[src/rtl/fridge_temp_ctrl.sv]
// Refrigerator thermostat: polls a 12-bit SPI ADC, runs a hysteresis compressor loop, raises alarms
// and scans a 4-digit 7-segment display. Defining DEFROST_EN adds a periodic defrost heater timer.
module fridge_temp_ctrl #(
  parameter int          SAMPLE_CYCLES     = 100000,
  parameter int          SPI_DIV           = 5,
  parameter int          DEBOUNCE_CYCLES   = 20000,
  parameter int          DOOR_ALARM_CYCLES = 1200000000,
  parameter int          HYST              = 10,
  parameter int          HIGH_ALARM        = 50,
  parameter int          DIGIT_CYCLES      = 10000,
  parameter logic [31:0] DEFROST_PERIOD    = 32'hFFFF_FFFF,
  parameter logic [31:0] DEFROST_LEN       = 32'd100000000
) (
  input  logic       clk,
  input  logic       rst_n,
  input  logic       adc_miso,
  output logic       adc_mosi,
  output logic       adc_sclk,
  output logic       adc_cs_n,
  output logic       compressor_pwm,
  output logic       alarm,
  input  logic       door_sensor,
  input  logic       button_up,
  input  logic       button_down,
  input  logic       button_mode,
  output logic [6:0] seven_seg,
  output logic [3:0] digit_sel,
  output logic [3:0] status_led,
  output logic       defrost_heater
);
  localparam int SW  = $clog2(SAMPLE_CYCLES + 1);
  localparam int DW  = $clog2(SPI_DIV + 1);
  localparam int DBW = $clog2(DEBOUNCE_CYCLES + 1);
  localparam int CW  = $clog2(DIGIT_CYCLES + 1);
  localparam logic signed [11:0] HYST_S = 12'(HYST);
  localparam logic signed [11:0] HIGH_S = 12'(HIGH_ALARM);

  typedef enum logic {SPI_IDLE, SPI_BUSY} spi_state_t;

  // sync bit order: {miso, door, mode, down, up}
  logic [4:0] sync1, sync2;
  logic       miso_s, door_s;
  logic [2:0] btn_deb, btn_rise;
  logic [DBW-1:0] deb_cnt [3];

  always_ff @(posedge clk) begin
    if (!rst_n) begin
      sync1 <= '0;
      sync2 <= '0;
    end else begin
      sync1 <= {adc_miso, door_sensor, button_mode, button_down, button_up};
      sync2 <= sync1;
    end
  end
  assign miso_s = sync2[4];
  assign door_s = sync2[3];

  always_ff @(posedge clk) begin
    if (!rst_n) begin
      btn_deb  <= '0;
      btn_rise <= '0;
      for (int i = 0; i < 3; i++) deb_cnt[i] <= '0;
    end else begin
      for (int i = 0; i < 3; i++) begin
        btn_rise[i] <= 1'b0;
        if (sync2[i] == btn_deb[i]) begin
          deb_cnt[i] <= '0;
        end else if (deb_cnt[i] == DBW'(DEBOUNCE_CYCLES - 1)) begin
          btn_deb[i]  <= sync2[i];
          btn_rise[i] <= sync2[i];
          deb_cnt[i]  <= '0;
        end else begin
          deb_cnt[i] <= deb_cnt[i] + 1'b1;
        end
      end
    end
  end

  logic [SW-1:0] smp_cnt;
  logic          smp_tick;
  assign smp_tick = (smp_cnt == SW'(SAMPLE_CYCLES - 1));

  always_ff @(posedge clk) begin
    if (!rst_n) smp_cnt <= '0;
    else        smp_cnt <= smp_tick ? '0 : smp_cnt + 1'b1;
  end

  // half counts SCLK half-periods: even -> rising edge (sample), odd -> falling edge, 32 -> cs_n release
  spi_state_t    spi_state;
  logic [DW-1:0] div_cnt;
  logic [5:0]    half;
  logic [14:0]   sr;
  logic [11:0]   code;
  logic          valid, code_upd;

  always_ff @(posedge clk) begin
    if (!rst_n) begin
      spi_state <= SPI_IDLE;
      adc_cs_n  <= 1'b1;
      adc_sclk  <= 1'b0;
      adc_mosi  <= 1'b0;
      div_cnt   <= '0;
      half      <= '0;
      sr        <= '0;
      code      <= '0;
      valid     <= 1'b0;
      code_upd  <= 1'b0;
    end else begin
      code_upd <= 1'b0;
      case (spi_state)
        SPI_IDLE: if (smp_tick) begin
          spi_state <= SPI_BUSY;
          adc_cs_n  <= 1'b0;
          adc_mosi  <= 1'b1;
          div_cnt   <= '0;
          half      <= '0;
        end
        default: if (div_cnt == DW'(SPI_DIV - 1)) begin
          div_cnt <= '0;
          half    <= half + 6'd1;
          if (half == 6'd32) begin
            adc_cs_n  <= 1'b1;
            code      <= sr[14:3];
            valid     <= 1'b1;
            code_upd  <= 1'b1;
            spi_state <= SPI_IDLE;
          end else begin
            adc_sclk <= ~half[0];
            if (!half[0]) sr <= {sr[13:0], miso_s};
            else          adc_mosi <= 1'b0;
          end
        end else begin
          div_cnt <= div_cnt + 1'b1;
        end
      endcase
    end
  end

  logic [21:0]        scaled;
  logic signed [11:0] temp_t;
  logic               fault;
  logic               unused_bits;
  assign scaled      = 22'(code) * 22'd1000;
  assign temp_t      = $signed({2'b00, scaled[21:12]}) - 12'sd500;
  assign fault       = (code == 12'd0) || (code == 12'hFFF);
  assign unused_bits = ^{sr[2:0], scaled[11:0]};

`ifdef DEFROST_EN
  logic [31:0] dfr_cnt;
  always_ff @(posedge clk) begin
    if (!rst_n) begin
      dfr_cnt        <= '0;
      defrost_heater <= 1'b0;
    end else begin
      dfr_cnt        <= (dfr_cnt == DEFROST_PERIOD - 32'd1) ? '0 : dfr_cnt + 32'd1;
      defrost_heater <= (dfr_cnt < DEFROST_LEN);
    end
  end
`else
  logic unused_defrost;
  assign unused_defrost = ^{DEFROST_PERIOD, DEFROST_LEN};
  assign defrost_heater = 1'b0;
`endif

  logic [31:0]        door_cnt;
  logic               door_alarm;
  logic signed [11:0] sp;
  logic               show_sp, high_alarm, fault_r;
  assign door_alarm = door_s && (door_cnt >= 32'(DOOR_ALARM_CYCLES));

  always_ff @(posedge clk) begin
    if (!rst_n) begin
      door_cnt       <= '0;
      sp             <= 12'sd40;
      show_sp        <= 1'b0;
      high_alarm     <= 1'b0;
      fault_r        <= 1'b0;
      compressor_pwm <= 1'b0;
      alarm          <= 1'b0;
    end else begin
      if (!door_s)                          door_cnt <= '0;
      else if (door_cnt != 32'hFFFF_FFFF)   door_cnt <= door_cnt + 32'd1;
      if (btn_rise[0] && !btn_rise[1])      sp <= (sp >= 12'sd90)   ? 12'sd100  : sp + 12'sd10;
      else if (btn_rise[1] && !btn_rise[0]) sp <= (sp <= -12'sd190) ? -12'sd200 : sp - 12'sd10;
      if (btn_rise[2]) show_sp <= ~show_sp;
      if (code_upd) begin
        fault_r    <= fault;
        high_alarm <= (temp_t >= sp + HIGH_S);
      end
      if (defrost_heater) compressor_pwm <= 1'b0;
      else if (code_upd) begin
        if (fault)                        compressor_pwm <= 1'b0;
        else if (temp_t >= sp + HYST_S)   compressor_pwm <= 1'b1;
        else if (temp_t <= sp - HYST_S)   compressor_pwm <= 1'b0;
      end
      alarm <= door_alarm | high_alarm | (valid & fault_r);
    end
  end

  assign status_led = {defrost_heater, alarm, door_s, compressor_pwm};

  function automatic logic [6:0] seg7(input logic [3:0] d);
    case (d)
      4'd0: return 7'h3F;  4'd1: return 7'h06;  4'd2: return 7'h5B;  4'd3: return 7'h4F;
      4'd4: return 7'h66;  4'd5: return 7'h6D;  4'd6: return 7'h7D;  4'd7: return 7'h07;
      4'd8: return 7'h7F;  4'd9: return 7'h6F;  default: return 7'h00;
    endcase
  endfunction

  // signed division truncates toward zero, which is the display rounding we want
  logic signed [11:0] disp_val, whole;
  logic               disp_neg, dash_all, dig_tick;
  logic [11:0]        mag;
  logic [3:0]         tens, units, next_sel;
  logic [6:0]         next_seg;
  logic [CW-1:0]      dig_cnt;
  assign disp_val = show_sp ? sp : temp_t;
  assign whole    = disp_val / 12'sd10;
  assign disp_neg = (whole < 12'sd0);
  assign mag      = disp_neg ? 12'(-whole) : 12'(whole);
  assign tens     = 4'(mag / 12'd10);
  assign units    = 4'(mag % 12'd10);
  assign dash_all = !show_sp && !valid;
  assign dig_tick = (dig_cnt == CW'(DIGIT_CYCLES - 1));
  assign next_sel = dig_tick ? {digit_sel[0], digit_sel[3:1]} : digit_sel;

  always_comb begin
    next_seg = 7'h00;
    if (dash_all) next_seg = 7'h40;
    else begin
      case (next_sel)
        4'b1000: next_seg = disp_neg ? 7'h40 : 7'h00;
        4'b0100: next_seg = (tens == 4'd0) ? 7'h00 : seg7(tens);
        4'b0010: next_seg = seg7(units);
        4'b0001: next_seg = show_sp ? 7'h6D : 7'h77;
        default: next_seg = 7'h00;
      endcase
    end
  end

  always_ff @(posedge clk) begin
    if (!rst_n) begin
      dig_cnt   <= '0;
      digit_sel <= 4'b1000;
      seven_seg <= 7'h00;
    end else begin
      dig_cnt   <= dig_tick ? '0 : dig_cnt + 1'b1;
      digit_sel <= next_sel;
      seven_seg <= next_seg;
    end
  end
endmodule

[config.mk]
export PLATFORM = asap7
export DESIGN_NAME = fridge_temp_ctrl
export DESIGN_NICKNAME = d
export VERILOG_FILES = /design/src/rtl/fridge_temp_ctrl.sv
export SDC_FILE = /design/constraint.sdc
export NUM_CORES = 1
export LEC_CHECK = 0
export ABC_AREA = 1
export BUFFER_PORTS_ARGS = -buffer_cell BUFx2_ASAP7_75t_R
export CORE_MARGIN = 1
export CORE_UTILIZATION = 38
export CORNER = TC
export CTS_CLUSTER_SIZE = 25
export DETAILED_ROUTE_END_ITERATION = 16
export HOLD_SLACK_MARGIN = 8.0
export PLACE_DENSITY = 0.53
export SKIP_LAST_GASP = 1
export SLEW_MARGIN = 25
export SYNTH_ARGS = -nofsm -noshare
export SYNTH_HDL_FRONTEND = slang
export SYNTH_SLANG_ARGS = --single-unit
[constraint.sdc]
# times in ps, capacitances in fF
create_clock -name clk -period 2440 [get_ports clk]
set_input_delay 122 -clock clk [delete_from_list [all_inputs] [get_ports clk]]
set_output_delay 122 -clock clk [all_outputs]
set_load 1 [all_outputs]
* Yosys cells after proc, flatten, opt, wreduce, memory -nomap -nowiden
Memory sizes are Yosys's and may differ from the RTL's.
Cells that the tools add are included.
W data, S select, Z words.
** Cells by class
- $add $sub $neg :: 13
- Equal/unequal tests :: 20
- Reduce and logical (&&, ||, !) cells :: 32
- Div/mod/pow operators :: 3
- $mul :: 1
- Mux-type cells :: 78
- Magnitude comparators :: 7
- Bitwise logic cells :: 22
** Operator list (number)
- $mux W15 :: 9
- $mux W12 :: 6
- $mux W1 :: 51
- $add A15 B1 Y15 const B :: 3
- $eq A15 B15 Y1 const B :: 3
- $add A32 B1 Y32 const B :: 1
- $ge A32 B31 Y1 const B :: 1
- $ne A32 B32 Y1 const B :: 1
- $pmux W7 S4 :: 1
- $ge A11 B12 Y1 :: 2
- $mux W7 :: 3
- $mul A12 B7 Y19 const B :: 1
- $mux W6 :: 3
- $add A17 B1 Y17 const B :: 1
- $eq A17 B17 Y1 const B :: 1
- $add A14 B1 Y14 const B :: 1
- $eq A14 B14 Y1 const B :: 1
- $add A12 B5 Y12 const B :: 1
- $add A12 B7 Y12 const B :: 1
- $div A12 B4 Y12 const B :: 1
- $div A12 B5 Y12 const B :: 1
- $eq A12 B12 Y1 const B :: 1
- $ge A12 B8 Y1 const B :: 1
- $le A11 B12 Y1 :: 1
- other kinds (35) :: 80
** Word-level totals
- ROM bits :: 224
- Memory bits (writable) :: 45
- Register bits :: 149
- Bits of input ports :: 7
- Memories kept :: 3
** Memories
- (name not given) :: depth 16, width 7, read ports 1, clocked after memory_dff 0, wr ports 0, RTL line 203 : case (d)
- (name not given) :: depth 16, width 7, read ports 1, clocked after memory_dff 0, wr ports 0, RTL line 203
- deb_cnt :: depth 3, width 15, read ports 3, clocked after memory_dff 0, wr ports 3, RTL line 44 : logic [DBW-1:0] deb_cnt [3];

* Logic depth before layout (Yosys ltp)
Gate-level depths: netlist of the first run.
- Word-level depth :: 11
- Gate-level depth with buffers :: 55

* Worst setup path after synthesis of the first run
No wires, ideal clock.
- Path type :: flip-flop to flip-flop
- From :: reg code[6]
- To :: reg seven_seg[0]
- Data arrival time :: 1419.1 ps
- Data required time :: 2418.8 ps
- Library setup time :: 21.2 ps
- Path slack :: 999.8 ps
- Stages on the path, launching flop included :: 48
- Path buffers :: 0
- Cells stage by stage :: DFFHQNx1 > INVx1 > FAx1 > INVx1 > FAx1 > FAx1 > FAx1 > XOR2x2 > AND2x2 > INVx1 > AOI21x1 > OAI21x1 > NAND2x2 > OAI21x1 > NAND2x2 > NOR2x2 > XOR2x2 > AOI21x1 > [12 not listed] > AOI21x1 > NAND2x1 > NAND2x1 > AOI21x1 > NOR2x1 > NOR2x2 > AOI21x1 > OAI21x1 > NAND2x1 > AOI21x1 > OAI21x1 > AOI21x1 > NAND2x1 > NAND2x2 > AOI21x1 > NAND2x1 > OAI21x1 > AOI21x1
** On the way
- Word-level cells in the longest chain between the ends :: 10
- Elaborated cells between the ends (all ways) :: 14
- Classes of those cells :: add/sub: 2; mul: 1; div: 3; order compare: 1; mux: 4; reduce/logical: 1; memory: 2
** RTL lines
- start: declaration :: RTL line 93 : logic [11:0] code;
- start signal: assignment :: RTL line 123 : code <= sr[14:3];
- $mul A12 B7 Y19 * :: RTL line 143 : assign scaled = 22'(code) * 22'd1000;
- $sub A10 B9 Y11 * :: RTL line 144 : assign temp_t = $signed({2'b00, scaled[21:12]}) - 12'sd500;
- $mux W12 * :: RTL line 217 : assign disp_val = show_sp ? sp : temp_t;
- $div A12 B5 Y12 * :: RTL line 218 : assign whole = disp_val / 12'sd10;
- $neg A12 Y12 or $lt A12 B1 Y1 (tied branches) :: RTL line 220, 219
- $mux W12 * :: RTL line 220 : assign mag = disp_neg ? 12'(-whole) : 12'(whole);
- $div A12 B4 Y12 :: RTL line 221 : assign tens = 4'(mag / 12'd10);
- $mem_v2 Z16 W7 or $logic_not A4 Y1 (tied branches)
- $mux W7 :: RTL line 233 : 4'b0100: next_seg = (tens == 4'd0) ? 7'h00 : seg7(tens);
- $pmux W7 S4 * :: RTL line 231 : case (next_sel)
- end signal: assignment :: RTL line 249 : seven_seg <= next_seg;
- end: declaration :: RTL line 26 : output logic [6:0] seven_seg,
Mark *: on every way between the ends. The rest lies on a longest branch, timed or not.
A chain may end at the register's enable or synchronous reset.

* Worst setup path in the final report of the first run
- From :: reg code[5]
- To :: reg seven_seg[6]
** On the way
- Word-level cells in the longest chain between the ends :: 11
- Elaborated cells between the ends (all ways) :: 16
- Classes of those cells :: add/sub: 2; mul: 1; div: 3; order compare: 1; mux: 6; reduce/logical: 1; memory: 2
** RTL lines
- $mul A12 B7 Y19 * :: RTL line 143
- $sub A10 B9 Y11 * :: RTL line 144
- $mux W12 * :: RTL line 217
- $div A12 B5 Y12 * :: RTL line 218
- $neg A12 Y12 or $lt A12 B1 Y1 (tied branches) :: RTL line 220, 219
- $mux W12 :: RTL line 220
- $div A12 B4 Y12 :: RTL line 221
- $mem_v2 Z16 W7 or $logic_not A4 Y1 (tied branches)
- $mux W7 :: RTL line 233
- $pmux W7 S4 * :: RTL line 231
- $mux W7 * :: RTL line 229 : if (dash_all) next_seg = 7'h40;
Marked as above.

==> flow_metrics.env, run 1 <==
export IMPL_cts_buffers_inserted=17
export IMPL_dp_slack_ps=850
export IMPL_grt_first_pass_wirelength_mm=5.53
export IMPL_setup_violations=0
export IMPL_grt_max_degree=42
export IMPL_cts_clk_slew_worst_paths_ps=14
export IMPL_multi_input_area_um2=124
export IMPL_fin_util=0.404
export IMPL_timing_fmax_ghz=0.629
export IMPL_via_count=12870
export IMPL_drt_wirelength_per_cell_um=1.73
export IMPL_hold_class="register to register"
export IMPL_yosys_cell_types_count=41
export IMPL_layout_commonest_cell="INVx1"
export IMPL_start_kind="register"
export IMPL_design_area_um2=209
export IMPL_yosys_warnings=1
export IMPL_fin_ws_ps=850
export IMPL_drtAntennaViolNets=0
export IMPL_cellLeakagePower_nw=217
export IMPL_critPathMaxStageDelay_ps=88
export IMPL_cts_resized=0
export IMPL_critical_path_arrival_ps=1657
export IMPL_final_cell_mix="INVx1, DFFHQNx1, NOR2x1, NAND2x1, AND3x1"
export IMPL_postCtsSetupRepairBufs=0
export IMPL_syn_avg_cell_area_um2=0.115
export IMPL_postPlaceCellArea_um2=202
export IMPL_routabilityCongestion=0.567
export IMPL_via_per_inst=6.72
export IMPL_cts_tree="done"
export IMPL_critPathTopFamily="compound AO/OA/AOI/OAI gates"
export IMPL_cp_required_ps=2507
export IMPL_seq_area_frac_synth=0.284
export IMPL_status="finished clean"
export IMPL_groute_usage_overall=0.0669
export IMPL_ir_worst_vdd_v=0.000590
export IMPL_cts_hold_buf=0
export IMPL_ys_flop_type="DFFHQNx1"
export IMPL_worstPathMaxFanout=11
export IMPL_synthToLayoutAreaGrowth_pct=5.53
export IMPL_tns_ps=0
export IMPL_skew_ps=6.76
export IMPL_rsz0062_at_grt="no"
export IMPL_dieWidth_um=24.8
export IMPL_num_antenna_cells=0
export IMPL_clock_path_buffers=2
export IMPL_port_buffers=25
export IMPL_syn_inst=1730
export IMPL_hold_viol_final=0
export IMPL_dpl_hpwl_mm=2.63
export IMPL_period_minus_slack_ps=1590
export IMPL_drc=0
export IMPL_slew_viol_final=0
export IMPL_wirelength_mm=3.31
export IMPL_cp_slowest_cell="DFFHQNx1"
export IMPL_tightest_slew_ps=188
export IMPL_relSlewSlack=0.412
export IMPL_cp_common_cell="AOI21x1"
export IMPL_power_density_mw_per_mm2=934
export IMPL_syn_area_um2=198
export IMPL_drt_iter0_drc=209
export IMPL_die_h_um=24.8
export IMPL_nFillCells=2574
export IMPL_clock_sinks=193
export IMPL_drive_gt1_frac=0.220
export IMPL_crit_path_end_kind="register"
export IMPL_nets=1775
export IMPL_io_pins=28
export IMPL_initial_utilization=0.383
export IMPL_rows=84
export IMPL_ff_latch_area_um2=56.3
export IMPL_synthArstFlopShare=0
export IMPL_crit_buf_inv=4
export IMPL_firstDrtPassIters=4
export IMPL_ys_seq_elements=193
export IMPL_fin_crit_sh=0.652
export IMPL_whs_ps=45.4
export IMPL_overflow=0
export IMPL_htree_levels=4
export IMPL_maxCapViolations=0
export IMPL_worstSetupPathType="register to register"
export IMPL_clk_latency_ps=80
export IMPL_core_area_um2=517
export IMPL_grt_pass1_vias=12278
export IMPL_cts_root_buffer_cell="BUFx8"
export IMPL_die_area_um2=617
cells in the mapped netlist (12+ instances only):
master    count  share of area
AND2x2       90          0.040
AND3x1      121          0.053
AND5x1       13         0.0077
AO21x1      100          0.044
AO22x1       17          0.011
AOI21x1      85          0.050
BUFx2        32          0.012
DFFHQNx1    193           0.28
FAx1         30          0.031
INVx1       315          0.070
NAND2x1     148          0.065
NAND3x1      12         0.0097
NOR2x1      192          0.085
OA211x2      13         0.0077
OA21x2       96          0.049
OAI21x1      70          0.041
OR3x1        22         0.0097
XOR2x2       74          0.060
per-stage QoR:
step           cells  total power, mW
2_1_floorplan   1731            0.101
3_3_place_gp    1887            0.101
3_5_place_dp    1887            0.101
4_1_cts         1916            0.197
5_1_grt         1916            0.200
6_report        1916            0.195
registers in the layout, summed over array words and instances (netlist names), 3 cells and up:
name,count
dig_cnt,14
sync2,5
sync1,5
div_cnt,3
seven_seg,7
half,6
deb_cnt,45
sp,11
sr,15
btn_rise,3
smp_cnt,17
door_cnt,32
btn_deb,3
digit_sel,4
code,12
per-layer routing:
| metal | part of all wire | GRT usage | wire, um |
|---|---|---|---|
| M2 | 0.45 | 0.163 | 1490 |
| M3 | 0.50 | 0.135 | 1640 |
| M4 | 0.037 | 0.0116 | 123 |
| M5 | 0.015 | 0.0149 | 51 |
| M6 | 0 | 0 | 0 |
| M7 | 0 | 0 | 0 |
kinds of logic after synthesis:
group | after synthesis | synth area share
other | 1 | 0.000221
adders and majority gates | 34 | 0.0336
AOI/OAI and AO/OA | 408 | 0.225
DFF | 193 | 0.284
buffers and inverters | 364 | 0.0894
and+or+nand+nor | 644 | 0.298
xor gates and xnor gates | 86 | 0.0697
power by group:
group	total, mW	internal (mW)	switching (mW)
sequential	0.0952	0.0948	0.000360
combinational	0.00304	0.00102	0.00186
clock	0.0970	0.0598	0.0372
total	0.195	0.156	0.0394
layout make-up:
type | count | share of cell area
tie | 2 | 0.000418
clock buffer | 23 | 0.0322
clock inverter | 6 | 0.00244
multi-input combinational | 1172 | 0.594
inverter | 325 | 0.0692
sequential | 193 | 0.269
timing repair buffer | 27 | 0.00956
tap | 168 | 0.0234
worst paths after layout:
check	startpoint	endpoint	slack, ps	depth (start not counted)
worst max-delay path	code[5]	seven_seg[6]	850	46
worst min-delay path	sync1[2]	sync2[2]	45	1
worst max register to register	code[5]	seven_seg[6]	850	46
worst min register to register	sync1[2]	sync2[2]	45	1
worst register-to-register path: cells and delay by family, from the launching register on:
| kind | cells | stage delay [ps] |
|---|---|---|
| adder cells (fa/ha/maj) | 4 | 265 |
| flip-flops | 1 | 88 |
| buffers and inverters | 4 | 123 |
| XOR/XNOR | 3 | 138 |
| AND/OR/NAND/NOR | 15 | 355 |
| AO/OA/AOI/OAI | 20 | 609 |
Note: power is estimated with default switching activity, not from simulation.
==> run 2, diff against run 1 <==
==> constraint.sdc (replaced) <==
# times in ps, capacitances in fF
create_clock -name clk -period 1590 [get_ports clk]
set_input_delay 79.5 -clock clk [delete_from_list [all_inputs] [get_ports clk]]
set_output_delay 79.5 -clock clk [all_outputs]
set_load 1 [all_outputs]
==> flow_metrics.env, run 2 (same netlist as run 1, synthesis figures left out) <==
export IMPL_status="finished clean"
export IMPL_critPathMaxStageDelay_ps=75
export IMPL_setup_violations=0
export IMPL_layout_commonest_cell="INVx1"
export IMPL_power_density_mw_per_mm2=1500
export IMPL_min_to="sync1[4]"
export IMPL_nets=1790
export IMPL_largest_reg_flops=45
export IMPL_drt_iter0_drc=182
export IMPL_critical_path_arrival_ps=1569
export IMPL_period_minus_slack_ps=1507
export IMPL_via_count=12872
export IMPL_maxCapViolations=0
export IMPL_cts_tree="done"
export IMPL_grt_first_pass_wirelength_mm=5.54
export IMPL_start_kind="register"
export IMPL_dpl_hpwl_mm=2.60
export IMPL_cts_buffers_inserted=17
export IMPL_worstReg2RegStart="code[7]"
export IMPL_drt_wirelength_per_cell_um=1.70
export IMPL_initial_utilization=0.383
export IMPL_hold_class="input port to register"
export IMPL_relSlewSlack=0.395
export IMPL_fin_ws_ps=82.6
export IMPL_tightest_slew_ps=194
export IMPL_clock_path_buffers=2
export IMPL_rows=84
export IMPL_io_pins=28
export IMPL_tns_ps=0
export IMPL_via_per_inst=6.66
export IMPL_firstDrtPassIters=4
export IMPL_cellLeakagePower_nw=222
export IMPL_synthToLayoutAreaGrowth_pct=6.93
export IMPL_cts_clk_slew_worst_paths_ps=15
export IMPL_die_h_um=24.8
export IMPL_holdPathStages=2
export IMPL_groute_usage_overall=0.0664
export IMPL_reg2reg_to="seven_seg[0]"
export IMPL_fin_cells=1934
export IMPL_worstPathMaxFanout=8
export IMPL_hold_viol_final=0
export IMPL_cts_root_buffer_cell="BUFx8"
export IMPL_timing_fmax_ghz=0.663
export IMPL_reg2reg_depth=49
export IMPL_grt_max_degree=42
export IMPL_crit_start="code[7]"
export IMPL_largest_register="deb_cnt"
export IMPL_rsz0062_at_grt="no"
export IMPL_fin_crit_sh=0.948
export IMPL_clock_sinks=193
export IMPL_skew_ps=9.15
export IMPL_routabilityCongestion=0.552
export IMPL_cp_slowest_cell="FAx1"
export IMPL_wirelength_mm=3.28
export IMPL_slew_viol_final=0
export IMPL_clk_latency_ps=82
export IMPL_cp_required_ps=1652
export IMPL_nFillCells=2542
export IMPL_dp_slack_ps=52.3
export IMPL_cts_hold_buf=0
export IMPL_overflow=0
export IMPL_drive_gt1_frac=0.229
export IMPL_final_cell_mix="INVx1, NOR2x1, DFFHQNx1, NAND2x1, AND3x1"
export IMPL_drtAntennaViolNets=0
export IMPL_worstSetupPathType="register to register"
export IMPL_power_mw=0.319
export IMPL_cp_common_cell="AOI21x1"
export IMPL_drc=0
export IMPL_top_regs="deb_cnt x45, door_cnt x32, smp_cnt x17"
export IMPL_port_buffers=25
export IMPL_dieWidth_um=24.8
export IMPL_dp_cells=1894
export IMPL_htree_levels=4
export IMPL_core_area_um2=517
export IMPL_num_antenna_cells=0
export IMPL_die_area_um2=617
export IMPL_reg2reg_slack_ps=83
export IMPL_min_delay_start="adc_miso"
export IMPL_crit_path_end_kind="register"
export IMPL_ir_worst_vdd_v=0.00103
export IMPL_grt_pass1_vias=12167
export IMPL_whs_ps=15.9
==> run 2: per-stage QoR <==
stage / instance area, um2 / util
finish: 212 / 0.410
global route: 212 / 0.410
CTS: 211 / 0.408
detailed placement: 202 / 0.392
global placement: 202 / 0.392
floorplan: 198 / -
==> run 2: cell type report <==
| type | count | area [um2] | area share |
|---|---|---|---|
| clock buffers | 27 | 7.98 | 0.0377 |
| well taps | 168 | 4.90 | 0.0231 |
| repair buffers | 42 | 3.31 | 0.0156 |
| clock inverters | 5 | 0.685 | 0.00324 |
| inverters | 325 | 14.5 | 0.0684 |
| multi-input cells | 1172 | 124 | 0.586 |
| flip-flops and latches | 193 | 56.3 | 0.266 |
| tie cells | 2 | 0.0875 | 0.000413 |
==> run 2: what timing repair did <==
item | CTS | global route
setup buffers | 0 | 8
endpoints found under the setup margin | 0 | 6
resized for setup | 0 | 3
==> run 2: power breakdown <==
group / switching, mW / internal [mW]
clock network: 0.0595 / 0.109
logic: 0.00287 / 0.00157
registers: 0.000559 / 0.145
==> run 2: how the worst max path moves through the flow <==
stage,to,cells after the start
3_5_place_dp,seven_seg[0],48
2_1_floorplan,seven_seg[0],47
5_1_grt,seven_seg[6],49
6_report,seven_seg[0],49
3_3_place_gp,seven_seg[0],48
4_1_cts,seven_seg[0],48
==> run 2: layer usage <==
metal | part of all wire | wire [um] | global-route usage | vias up
M7 | 0 | 0 | 0 | -
M6 | 0 | 0 | 0 | 0
M5 | 0.014 | 46 | 0.0127 | 0
M4 | 0.036 | 117 | 0.0115 | 40
M3 | 0.50 | 1640 | 0.136 | 295
M2 | 0.45 | 1470 | 0.161 | 7001
M1 | - | - | - | 5536
==> run 2: critical path, delay by kind of cell, from the launching register on <==
kind / cells / cell delay, ps
compound gates: 18 / 480
fa+ha+maj: 3 / 208
flops: 1 / 61
buf+inv: 4 / 89
xor+xnor: 3 / 143
simple gates: 21 / 498
==> run 3, diff against run 2 <==
--- a/config.mk
+++ b/config.mk
@@ -8,12 +8,11 @@
 export ABC_AREA = 1
 export BUFFER_PORTS_ARGS = -buffer_cell BUFx2_ASAP7_75t_R
 export CORE_MARGIN = 1
-export CORE_UTILIZATION = 38
+export CORE_UTILIZATION = 45
 export CORNER = TC
 export CTS_CLUSTER_SIZE = 25
 export DETAILED_ROUTE_END_ITERATION = 16
-export HOLD_SLACK_MARGIN = 8.0
-export PLACE_DENSITY = 0.53
+export PLACE_DENSITY = 0.61
 export SKIP_LAST_GASP = 1
 export SLEW_MARGIN = 25
 export SYNTH_ARGS = -nofsm -noshare
==> flow_metrics.env, run 3 (same netlist as run 1, synthesis figures left out) <==
export IMPL_grt_pass1_vias=12285
export IMPL_via_per_inst=6.78
export IMPL_routed_top_layer="M5"
export IMPL_relSlewSlack=0.426
export IMPL_cts_clk_slew_worst_paths_ps=18
export IMPL_grt_first_pass_wirelength_mm=5.42
export IMPL_die_h_um=23.0
export IMPL_design_area_um2=209
export IMPL_tightest_slew_ps=184
export IMPL_wl_m4_um=156
export IMPL_wl_m3_mm=1.57
export IMPL_rsz0062_at_grt="no"
export IMPL_whs_ps=9.65
export IMPL_critical_path_arrival_ps=1571
export IMPL_routabilityCongestion=0.559
export IMPL_cp_common_cell="OAI21x1"
export IMPL_drive_gt1_frac=0.233
export IMPL_dieWidth_um=23.0
export IMPL_fin_crit_sh=0.944
export IMPL_top_regs="deb_cnt x45, door_cnt x32, smp_cnt x17"
export IMPL_drt_wirelength_per_cell_um=1.65
export IMPL_initial_utilization=0.455
export IMPL_via_count=13055
export IMPL_slew_viol_final=0
export IMPL_clock_path_buffers=2
export IMPL_rows=77
export IMPL_drc=0
export IMPL_ir_worst_vdd_v=0.000805
export IMPL_core_area_um2=436
export IMPL_synthToLayoutAreaGrowth_pct=5.70
export IMPL_die_area_um2=528
export IMPL_drt_iter0_drc=271
export IMPL_layout_commonest_cell="INVx1"
export IMPL_cp_required_ps=1661
export IMPL_period_minus_slack_ps=1500
export IMPL_cts_buffers_inserted=17
export IMPL_crit_path_end_kind="register"
export IMPL_largest_register="deb_cnt"
export IMPL_port_buffers=25
export IMPL_wl_m2_mm=1.40
export IMPL_groute_usage_overall=0.0743
export IMPL_hold_viol_final=0
export IMPL_maxCapViolations=0
export IMPL_nFillCells=2289
export IMPL_overflow=0
export IMPL_worstSetupPathType="register to register"
export IMPL_status="finished clean"
export IMPL_cts_tree="done"
export IMPL_cts_root_buffer_cell="BUFx4"
export IMPL_final_cell_mix="INVx1, NOR2x1, DFFHQNx1, NAND2x1, AND3x1"
export IMPL_cts_hold_buf=0
export IMPL_largest_reg_flops=45
export IMPL_postPlaceCellArea_um2=202
export IMPL_hold_class="input port to register"
export IMPL_skew_ps=9.02
export IMPL_nets=1796
export IMPL_cellLeakagePower_nw=219
export IMPL_grt_max_degree=42
export IMPL_drtAntennaViolNets=0
export IMPL_wirelength_mm=3.18
export IMPL_cp_slowest_cell="DFFHQNx2"
export IMPL_htree_levels=4
export IMPL_num_antenna_cells=0
export IMPL_tns_ps=0
export IMPL_clock_sinks=193
export IMPL_power_density_mw_per_mm2=1320
export IMPL_firstDrtPassIters=4
export IMPL_setup_violations=0
export IMPL_timing_fmax_ghz=0.667
export IMPL_critPathMaxStageDelay_ps=77
export IMPL_dpl_hpwl_mm=2.51
export IMPL_clk_latency_ps=90
export IMPL_start_kind="register"
export IMPL_io_pins=28
export IMPL_power_mw=0.276
export IMPL_worstPathMaxFanout=10
## run 3: cell count changes in the layout (fill, tap and decap cells not counted), sizes merged
cell	change
BUF	+4
INV	+3
CKINVDC	-1
## run 3: cell type report
| cell class | instances | area, um2 | share of cell area |
|---|---|---|---|
| clock buffer | 25 | 5.39 | 0.0258 |
| clock inverter | 7 | 0.642 | 0.00306 |
| inverter | 325 | 14.5 | 0.0692 |
| multi-input combinational | 1172 | 124 | 0.593 |
| sequential | 193 | 56.3 | 0.269 |
| tap | 154 | 4.49 | 0.0214 |
| tie | 2 | 0.0875 | 0.000418 |
| timing repair buffer | 48 | 3.89 | 0.0186 |
## run 3: worst max-delay path, delay by kind of cell (launching register included)
| family | cells | cell delay, ps |
|---|---|---|
| fa+ha+maj | 4 | 253 |
| xor+xnor | 4 | 177 |
| flops | 1 | 77 |
| simple gates | 17 | 386 |
| compound gates | 20 | 490 |
| buf+inv | 4 | 85 |
## run 3: routing by layer
metal | vias up | global-route usage
M7 | - | 0
M6 | 0 | 0
M5 | 0 | 0.0149
M4 | 40 | 0.0144
M3 | 389 | 0.149
M2 | 7083 | 0.183
M1 | 5543 | -
## run 3: through the flow
stage,util,cells,worst slack (ps)
final,0.481,1926,89.6
after global routing,0.481,1926,6.08
after CTS,0.477,1911,35.2
after detailed placement,0.464,1879,38.7
after global placement,0.464,1879,67.7
after floorplan,-,1731,150
## run 3: final timing paths
| kind | from | to | slack, ps | depth (start not counted) |
|---|---|---|---|---|
| worst max register to register | code[2] | seven_seg[0] | 90 | 49 |
| worst max-delay path | code[2] | seven_seg[0] | 90 | 49 |
| worst min register to register | sync1[4] | sync2[4] | 44 | 1 |
| worst min-delay path | button_down | sync1[1] | 10 | 2 |
## run 3: power breakdown
part / total, mW / internal, mW / switching (mW)
Clock: 0.126 / 0.0732 / 0.0532
Combinational: 0.00464 / 0.00161 / 0.00286
Sequential: 0.145 / 0.144 / 0.000561
## run 3: timing repair
action	4_1_cts	5_1_grt
gates resized for setup	0	5
setup endpoints to repair	0	7
setup buffers	0	15
